## config.mk

```make
export PLATFORM = asap7
export DESIGN_NAME = max1000_led_exerciser
export DESIGN_NICKNAME = d
export VERILOG_FILES = /design/src/rtl/max1000_led_exerciser.sv
export SDC_FILE = /design/constraint.sdc
export NUM_CORES = 1
export LEC_CHECK = 0
export ABC_AREA = 1
export CAP_MARGIN = 20
export CORE_MARGIN = 1.5
export CORE_UTILIZATION = 52
export CORNER = WC
export CTS_CLUSTER_SIZE = 28
export DETAILED_ROUTE_END_ITERATION = 16
export DONT_BUFFER_PORTS = 1
export PLACE_DENSITY = 0.68
export RECOVER_POWER = 50
export SYNTH_ARGS = -nofsm -noshare
export SYNTH_HDL_FRONTEND = slang
export SYNTH_SLANG_ARGS = --single-unit
```

## constraint.sdc

```tcl
# times in ps, capacitances in fF
create_clock -name CLK12M -period 590 [get_ports CLK12M]
set_input_delay 59 -clock CLK12M [delete_from_list [all_inputs] [get_ports CLK12M]]
set_output_delay 59 -clock CLK12M [all_outputs]
set_load 0.5 [all_outputs]
```

## src/rtl/max1000_led_exerciser.sv

```systemverilog
// MAX1000 LED exerciser: walks/counts/bounces/blinks N_LEDS from a
// step prescaler, a debounced USER_BTN advances the mode, HEARTBEAT
// toggles every 4th step. Optional UART mode report when
// MAX1000_LED_UART_STATUS_EN is defined (BDBUS1 is idle-high otherwise).
// Ports: CLK12M clock, RESET async active-low, USER_BTN active-low,
// LED[N_LEDS-1:0], MODE[1:0], HEARTBEAT, BDBUS1 (UART TX).
module max1000_led_exerciser #(
  parameter int N_LEDS      = 8,
  parameter int CLK_HZ      = 12000000,
  parameter int STEP_HZ     = 8,
  parameter int DEBOUNCE_MS = 20,
  parameter int BAUD        = 115200
) (
  input  logic              CLK12M,
  input  logic              RESET,
  input  logic              USER_BTN,
  output logic [N_LEDS-1:0] LED,
  output logic [1:0]        MODE,
  output logic              HEARTBEAT,
  output logic              BDBUS1
);

  typedef enum logic [1:0] {
    WALK   = 2'd0,
    COUNT  = 2'd1,
    BOUNCE = 2'd2,
    BLINK  = 2'd3
  } mode_t;

  localparam int CYC_STEP = CLK_HZ / STEP_HZ;
  localparam int DB_CYC =
    int'(longint'(DEBOUNCE_MS) * CLK_HZ / 1000);
  localparam int PW = $clog2(CYC_STEP);
  localparam int DW = (DB_CYC > 1) ? $clog2(DB_CYC) : 1;
  localparam logic [PW-1:0] PRE_MAX = PW'(CYC_STEP - 1);
  localparam logic [DW-1:0] DB_MAX = DW'(DB_CYC - 1);
  localparam logic [N_LEDS-1:0] ONE = N_LEDS'(1);

  if (N_LEDS < 1 || N_LEDS > 32) begin : g_bad_n
    $error("N_LEDS out of range 1..32");
  end
  if (CYC_STEP < 2) begin : g_bad_step
    $error("CLK_HZ/STEP_HZ must be >= 2");
  end
  if (DB_CYC < 1) begin : g_bad_db
    $error("DEBOUNCE_MS*CLK_HZ/1000 must be >= 1");
  end
  if (BAUD < 1) begin : g_bad_baud
    $error("BAUD must be positive");
  end

  logic [PW-1:0]     pre;
  logic              tick;
  logic              s1, s2, stable;
  logic [DW-1:0]     db_cnt;
  logic              press;
  mode_t             mode, mode_nxt;
  logic [N_LEDS-1:0] led, led_nxt;
  logic              up, up_nxt;
  logic [1:0]        hb_cnt;
  logic              hb;

  assign tick  = (pre == PRE_MAX);
  assign press = (s2 != stable) && (db_cnt == DB_MAX) && !s2;

  always_ff @(posedge CLK12M or negedge RESET) begin
    if (!RESET) begin
      s1     <= 1'b1;
      s2     <= 1'b1;
      stable <= 1'b1;
      db_cnt <= '0;
    end else begin
      s1 <= USER_BTN;
      s2 <= s1;
      if (s2 != stable) begin
        if (db_cnt == DB_MAX) begin
          stable <= s2;
          db_cnt <= '0;
        end else begin
          db_cnt <= db_cnt + DW'(1);
        end
      end else begin
        db_cnt <= '0;
      end
    end
  end

  always_ff @(posedge CLK12M or negedge RESET) begin
    if (!RESET) begin
      pre    <= '0;
      hb_cnt <= '0;
      hb     <= 1'b0;
    end else begin
      if (press || tick) pre <= '0;
      else               pre <= pre + PW'(1);
      // Heartbeat sees every tick, even one a press discards.
      if (tick) begin
        hb_cnt <= hb_cnt + 2'd1;
        if (hb_cnt == 2'd3) hb <= ~hb;
      end
    end
  end

  always_ff @(posedge CLK12M or negedge RESET) begin
    if (!RESET) begin
      mode <= WALK;
      led  <= ONE;
      up   <= 1'b1;
    end else begin
      mode <= mode_nxt;
      led  <= led_nxt;
      up   <= up_nxt;
    end
  end

  always_comb begin
    mode_nxt = mode;
    led_nxt  = led;
    up_nxt   = up;
    if (press) begin
      mode_nxt = mode_t'(mode + 2'd1);
      up_nxt   = 1'b1;
      unique case (mode_nxt)
        WALK:    led_nxt = ONE;
        COUNT:   led_nxt = '0;
        BOUNCE:  led_nxt = ONE;
        default: led_nxt = '1;
      endcase
    end else if (tick) begin
      unique case (mode)
        WALK:
          led_nxt = (led << 1) | (led >> (N_LEDS - 1));
        COUNT:
          led_nxt = led + ONE;
        BOUNCE: begin
          if (N_LEDS == 1) begin
            led_nxt = led;
          end else if (up) begin
            if (led[N_LEDS-1]) begin
              up_nxt  = 1'b0;
              led_nxt = led >> 1;
            end else begin
              led_nxt = led << 1;
            end
          end else begin
            if (led[0]) begin
              up_nxt  = 1'b1;
              led_nxt = led << 1;
            end else begin
              led_nxt = led >> 1;
            end
          end
        end
        default:
          led_nxt = ~led;
      endcase
    end
  end

  assign LED       = led;
  assign MODE      = mode;
  assign HEARTBEAT = hb;

`ifdef MAX1000_LED_UART_STATUS_EN
  localparam int BIT_CYC = CLK_HZ / BAUD;
  localparam int CW = (BIT_CYC > 1) ? $clog2(BIT_CYC) : 1;
  localparam logic [CW-1:0] BIT_MAX = CW'(BIT_CYC - 1);

  if (BIT_CYC < 1) begin : g_bad_bit
    $error("CLK_HZ/BAUD must be >= 1");
  end

  logic [9:0]    sh;
  logic [3:0]    bit_idx;
  logic [CW-1:0] bcyc;
  logic          busy, pend, done, ld;
  logic [7:0]    pend_d, digit, ld_d;

  assign digit = 8'h30 + {6'd0, mode_nxt};
  assign done  = busy && (bcyc == BIT_MAX) && (bit_idx == 4'd9);
  // A press landing on the last stop-bit cycle sends the newest digit.
  assign ld    = (press && (!busy || done)) || (done && pend);
  assign ld_d  = press ? digit : pend_d;

  always_ff @(posedge CLK12M or negedge RESET) begin
    if (!RESET) begin
      sh      <= '1;
      bit_idx <= '0;
      bcyc    <= '0;
      busy    <= 1'b0;
      pend    <= 1'b0;
      pend_d  <= '0;
    end else begin
      if (press && busy && !done) begin
        pend   <= 1'b1;
        pend_d <= digit;
      end else if (ld) begin
        pend <= 1'b0;
      end
      if (ld) begin
        sh      <= {1'b1, ld_d, 1'b0};
        bit_idx <= '0;
        bcyc    <= '0;
        busy    <= 1'b1;
      end else if (done) begin
        sh   <= '1;
        busy <= 1'b0;
      end else if (busy) begin
        if (bcyc == BIT_MAX) begin
          bcyc    <= '0;
          bit_idx <= bit_idx + 4'd1;
          sh      <= {1'b1, sh[9:1]};
        end else begin
          bcyc <= bcyc + CW'(1);
        end
      end
    end
  end

  assign BDBUS1 = sh[0];
`else
  assign BDBUS1 = 1'b1;
`endif

endmodule

```

==> impl_results.md, run 1 <==
- Status: completed
- Total power: 0.0979 mW
- Filler instances: 589
- Final hold vios: 0
- Drt pass-1 iters: 3
- Register area: 21.2 µm²
- DRT iter0 DRCs: 92
- Commonest cells in the netlist: NOR2x1, NAND2x1, DFFASRHQNx1
- Worst-skew pair later-pin latency: 88 ps
- Worst setup EP type: register
- Tcrit/Tclk final: 0.827
- Yosys top cell area share: 0.371
- Initial Util: 0.533
- H-tree levels: 2
- Largest area contributor in the netlist: DFFASRHQNx1
- Post-route minimum period: 488 ps
- WL final: 959 µm
- Crit Path Class: reg2reg
- Area grow syn2layout: 8.66%
- Most crowded layer after global routing: M2
- Sequential area share after synthesis: 0.371
- TritonCTS Buffers: 5
- Area occupied by multi-input gates: 32.4 µm²
- # IOs: 15
- Post-DRT Antenna Nets: 0
- Critical Path Source Type: register
- Sw Share: 0.323
- Ranking of synthesized cells by area: DFFASRHQNx1, NOR2x1, NAND2x1
- Hold crit path type: in2reg
- Clock Pin Slew Worst Setup and Hold Paths: 72 ps
- Input/output buffers: 0
- Final core occ: 0.579
- Ys Warns: 1
- GR Util M2: 0.152
- Netlist cell types: 31
- Chip height: 13.5 µm
- Crit path max fanout: 15
- M3 usage: 0.144
- Via count: 3624
- Mapped Cells: 434
- Diodes inserted: 0
- Peak VDD IR: 0.862 mV
- Clock skew: 12.6 ps
- Num rows: 38
- Worst Max-Slew Pin Slew: 261 ps
- Top_reg_cell synth: DFFASRHQNx1
- Power per Cell Area: 1570 nW/µm²
- Routability cong.: 0.528
- Maximum clock insertion buffer count: 2
- Die area: 182 µm²
- Hpwl dp: 738 µm
- DR WL/cell: 1.68 µm
- Most numerous cell in the Yosys netlist: NOR2x1
- Pin count of the biggest net entering global routing: 31
- Clock Sinks: 56
- Placeable core region: 107 µm²
- Switching power total: 0.0316 mW
- Post-CTS Setup Repair Bufs: 0
- RSZ-0062 raised after global routing: false
- Global-route wire length before repair: 1620 µm
- Syn_area_per_cell: 0.132 µm²
- FMAX: 2050 MHz
- Clk root buf: BUFx2
- Vias in the first global route: 3426
- Number of max-cap violations: 0
- Sum Neg Setup Slack: 0 ps
- Share of layout cells above drive strength 1: 0.168
- Die X: 13.5 µm
- Area of the mapped netlist: 57.3 µm²
- Synth Register Bits: 56
- Cell internal pwr: 0.0657 mW
- Critical Path RT: 646 ps
- GRT Total Usage: 0.0664
- Congestion Overflow GR: 0
- Final setup fails: 0
- Leak pwr: 622 nW
- Clock power share: 0.405
- Ys async rst share: 1.00
- Slew HR: 0.186
- Sequential share of power: 0.524
- DRC Markers: 0
- CTS tree: done
- Final Hold Slack: 37.6 ps
- Vias/cell: 6.35
- Layout net count: 498
- M4 Use GR: 0.0129
- Worst Path Arrival: 544 ps
- Max-slew violations: 0
- Combinational Power Share: 0.071
[through the flow]
step / worst slack (ps) / area [µm²] / cells
after detailed placement: 113 / 61.0 / 556
after CTS: 102 / 62.3 / 570
after global placement: 120 / 61.0 / 556
final: 102 / 62.2 / 571
after global routing: 76.7 / 62.2 / 571
after floorplan: 155 / 59.7 / 490
[critical path, stage by stage, from the launching register on]
cell and delay [ps]:
DFFASRHQNx1 140, INVx4 27, NOR2x2 24, NAND2x2 31, NOR2x2 28, NAND3x2 50, OAI21x1 113, AOI21x1 39
[routing by layer]
metal	routed length [µm]	share of wire	vias to the layer above
M7	0	0	-
M1	-	-	1444
M4	50	0.052	15
M2	384	0.40	2063
M5	18	0.019	0
M3	506	0.53	102
M6	0	0	0
[layout make-up]
type / instances / area share
inverter: 58 / 0.0434
tie: 57 / 0.0401
clock buffer: 7 / 0.0103
tap: 76 / 0.0356
multi-input combinational: 309 / 0.520
sequential: 56 / 0.341
timing repair buffer: 8 / 0.00937
[worst paths after layout]
check	depth (start not counted)	from	end	slack [ps]
hold reg to reg	1	s1	s2	66
min in group asynchronous	3	RESET	db_cnt[6]	49
setup / recovery	7	db_cnt[14]	pre[20]	102
hold / removal	4	USER_BTN	s1	38
max in group asynchronous	4	RESET	LED[3]	354
setup reg to reg	7	db_cnt[14]	pre[20]	102
[kinds of logic (layout without fill, tap and decap cells)]
group,Yosys count,after routing,synth area share
XOR/XNOR,11,11,0.0308
other,1,57,0.000764
flip-flops,56,56,0.371
AND/OR/NAND/NOR,227,227,0.395
buffers and inverters,68,73,0.0634
AO/OA/AOI/OAI,71,71,0.140
[layout by cell type (no fill, tap or decap), types with 2 or more instances in the layout]
| cell type | Yosys | final |
|---|---|---|
| AND2x2 | 20 | 20 |
| AND3x1 | 31 | 31 |
| AO21x1 | 16 | 16 |
| AO22x1 | 3 | 3 |
| AOI211x1 | 2 | 2 |
| AOI21x1 | 20 | 20 |
| AOI22x1 | 5 | 5 |
| BUFx2 | 7 | 14 |
| DFFASRHQNx1 | 56 | 56 |
| INVx1 | 50 | 51 |
| INVx2 | 5 | 4 |
| INVx3 | 2 | 2 |
| NAND2x1 | 59 | 59 |
| NAND2x2 | 6 | 6 |
| NAND3x1 | 14 | 14 |
| NOR2x1 | 65 | 65 |
| NOR2x2 | 10 | 10 |
| NOR3x1 | 7 | 7 |
| OA21x2 | 9 | 9 |
| OAI21x1 | 16 | 16 |
| OR2x2 | 4 | 4 |
| OR3x1 | 5 | 5 |
| OR4x1 | 4 | 4 |
| TIEHIx1 | 1 | 57 |
| XNOR2x2 | 2 | 2 |
| XOR2x2 | 9 | 9 |
[registers in the layout, summed over array words and instances (netlist names)]
register,cells
up,1
s1,1
stable,1
LED,8
MODE,2
hb_cnt,2
HEARTBEAT,1
db_cnt,18
s2,1
pre,21
[power groups by stage]
stage | Sequential [mW] | Clock (mW) | Combinational (mW)
6_report | 0.0513 | 0.0396 | 0.00696
4_1_cts | 0.0513 | 0.0407 | 0.00704
2_1_floorplan | 0.0530 | 0 | 0.00432
3_3_place_gp | 0.0530 | 0 | 0.00443
5_1_grt | 0.0514 | 0.0430 | 0.00759
3_5_place_dp | 0.0531 | 0 | 0.00444
[repair_timing]
action | in CTS | in global routing
hold buffers | 7 | 1
endpoints found under the hold margin | 57 | 1
setup endpoints to repair | 0 | 0
No activity file was read; power rests on OpenSTA's default activity.
==> run 2: changes to the inputs <==
clock period = 480 ps   (was 590 ps; I/O delays follow)
==> impl_results.md, run 2 (synthesis results as in run 1) <==
- CTS tree: done
- Power per Cell Area: 1930 nW/µm² (+22%)
- Sw Share: 0.338 (+0.0150)
- Clk root buf: BUFx2
- Clock power share: 0.414 (+0.009)
- Max-slew violations: 53 (+53)
- Worst-skew pair later-pin latency: 90 ps (+2 ps)
- GRT Total Usage: 0.0689 (+0.00248)
- Final hold vios: 0 (unchanged)
- Routed length on M3: 525 µm (+3.8%)
- Combinational Power Share: 0.072 (about the same)
- H-tree levels: 2 (unchanged)
- Pin count of the biggest net entering global routing: 53 (+71%)
- Filler instances: 599 (+1.7%)
- Leak pwr: 660 nW (+6.2%)
- Worst Max-Slew Pin Slew: 354 ps (+93.7 ps)
- Length of routed wiring on M2: 384 µm (unchanged)
- Global-route wire length before repair: 1650 µm (+2.1%)
- Layout net count: 517 (+3.8%)
- WL final: 991 µm (+3.3%)
- Switching power total: 0.0415 mW (+31%)
- Status: finished, violations left
- Critical Path RT: 545 ps (-101 ps)
- Tcrit/Tclk final: 0.963 (+0.136)
- Crit-path cells: NOR2x2 > NAND3x1 > NOR2x1 > NAND2x1 > NAND2x1 > INVx1 > AND3x1
- Post-CTS Setup Repair Bufs: 0 (unchanged)
- DRT iter0 DRCs: 27 (-71%)
- # IOs: 15 (unchanged)
- Max reg flops: 21 (unchanged)
- Final setup fails: 0 (unchanged)
- Crit path max fanout: 5 (-10)
- Congestion Overflow GR: 0 (unchanged)
- Crit Path Class: reg2reg
- Vias in the first global route: 3539 (+3.3%)
- RSZ-0062 raised after global routing: false
- Num rows: 38 (unchanged)
- Via count: 3780 (+4.3%)
- Share of layout cells above drive strength 1: 0.202 (+0.0343)
- Fin worst setup slack: 17.9 ps (-84.1 ps)
- Slew HR: -0.107 (-0.293)
- Maximum clock insertion buffer count: 2 (unchanged)
- WL M4: 65 µm (+30%)
- Clock Pin Slew Worst Setup and Hold Paths: 77 ps (+5 ps)
- Diodes inserted: 0 (unchanged)
- Violated checks: slew limit
- DR WL/cell: 1.68 µm (-0.16%)
- Worst setup EP type: register
- Family with the most delay on the worst path: simple AND/OR/NAND/NOR gates
- Die area: 182 µm² (unchanged)
- Worst Path Arrival: 527 ps (-17 ps)
- Drt pass-1 iters: 3 (unchanged)
- Sum Neg Setup Slack: 0 ps (unchanged)
- Peak VDD IR: 1.27 mV (+47%)
- Crit path largest cell delay: 129 ps (-11 ps)
- Number of max-cap violations: 0 (unchanged)
- Post-route minimum period: 462 ps (-25.9 ps)
- Initial Util: 0.533 (unchanged)
- Slowest CP cell: DFFASRHQNx1
- Most flop-heavy register: pre
- Die X: 13.5 µm (unchanged)
- Pre-CTS setup slack: 30.0 ps (-83.2 ps)
- Clock Sinks: 56 (unchanged)
- Sequential share of power: 0.513 (-0.011)
- Placeable core region: 107 µm² (unchanged)
- Critical Path Source Type: register
- Chip height: 13.5 µm (unchanged)
- Hpwl dp: 752 µm (+1.8%)
- Commonest non-fill, non-tap cell in the layout: NOR2x1
- Routability cong.: 0.529 (+0.11%)
- Buffers plus inverters on the worst setup path: 1 (unchanged)
- Input/output buffers: 0 (unchanged)
- Hold crit path type: in2reg
- Cell internal pwr: 0.0806 mW (+23%)
- Area grow syn2layout: 11.4%
- Vias/cell: 6.40 (+0.77%)
- Crit path top cell by count: NAND2x1
- DRC Markers: 0 (unchanged)
- FMAX: 2160 MHz (+5.6%)
- Commonest non-fill, non-tap cells in the layout: NOR2x1, NAND2x1, TIEHIx1
- Clock skew: 9.35 ps (-3.23 ps)
- TritonCTS Buffers: 5 (unchanged)
- Post-DRT Antenna Nets: 0 (unchanged)
-- run 2: cell count changes in the layout (fill, tap and decap cells not counted) --
cell,before,now
BUFx10,1,0
BUFx2,14,30
BUFx3,0,1
BUFx4,0,1
BUFx6f,0,1
BUFx8,0,1
INVx1,51,50
INVx2,4,5
INVx4,1,2
-- run 2: worst paths after layout --
kind                               to  startpoint  cells after the start  slack, ps
min reg2reg                        s2          s1                      1         69
max                        db_cnt[11]   db_cnt[3]                      7         18
min                                s1    USER_BTN                      4         22
max reg2reg                db_cnt[11]   db_cnt[3]                      7         18
min in group asynchronous          up       RESET                      5         39
max in group asynchronous      LED[0]       RESET                      5        208
-- run 2: worst min-delay path, stage by stage --
cell and delay (ps):
BUFx2 23, BUFx2 26, BUFx2 26, BUFx2 26
-- run 2: routing by layer --
metal / part of all wire / vias up / GRT usage
M1: - / 1483 / -
M6: 0 / 0 / 0
M7: 0 / - / 0
M5: 0.015 / 0 / 0.0110
M3: 0.53 / 155 / 0.152
M4: 0.066 / 14 / 0.0138
M2: 0.39 / 2128 / 0.156
-- run 2: what timing repair did --
action	4_1_cts	5_1_grt
hold buffers	10	0
endpoints found under the setup margin	0	0
endpoints found under the hold margin	57	0
-- run 2: power by group through the flow --
stage                     Clock (mW)  Combinational [mW]  Sequential [mW]
after floorplan                    0             0.00519           0.0651
after global placement             0             0.00549           0.0652
after detailed placement           0             0.00548           0.0652
after CTS                     0.0517             0.00924           0.0630
after global routing          0.0548             0.00966           0.0632
final                         0.0509             0.00889           0.0631
-- run 2: layout make-up --
type                            count  area, µm²  area share
Multi-Input combinational cell    309       32.4       0.507
Sequential cell                    56       21.2       0.333
Inverter                           58       2.71      0.0425
Tie cell                           57       2.49      0.0391
Tap cell                           76       2.22      0.0347
Timing Repair Buffer               27       2.08      0.0327
Clock buffer                        7      0.612     0.00960
Clock inverter                      1     0.0875     0.00137
-- run 2: per-stage QoR --
step	cell area [µm²]	util	total power, mW	std cells	hold WS, ps
after floorplan	59.7	-	0.0703	490	5.16
after global placement	62.3	0.580	0.0707	573	17.2
after detailed placement	62.3	0.580	0.0707	573	17.8
after CTS	64.0	0.595	0.124	591	18.0
after global routing	63.8	0.593	0.128	591	12.0
final	63.8	0.593	0.123	591	21.9
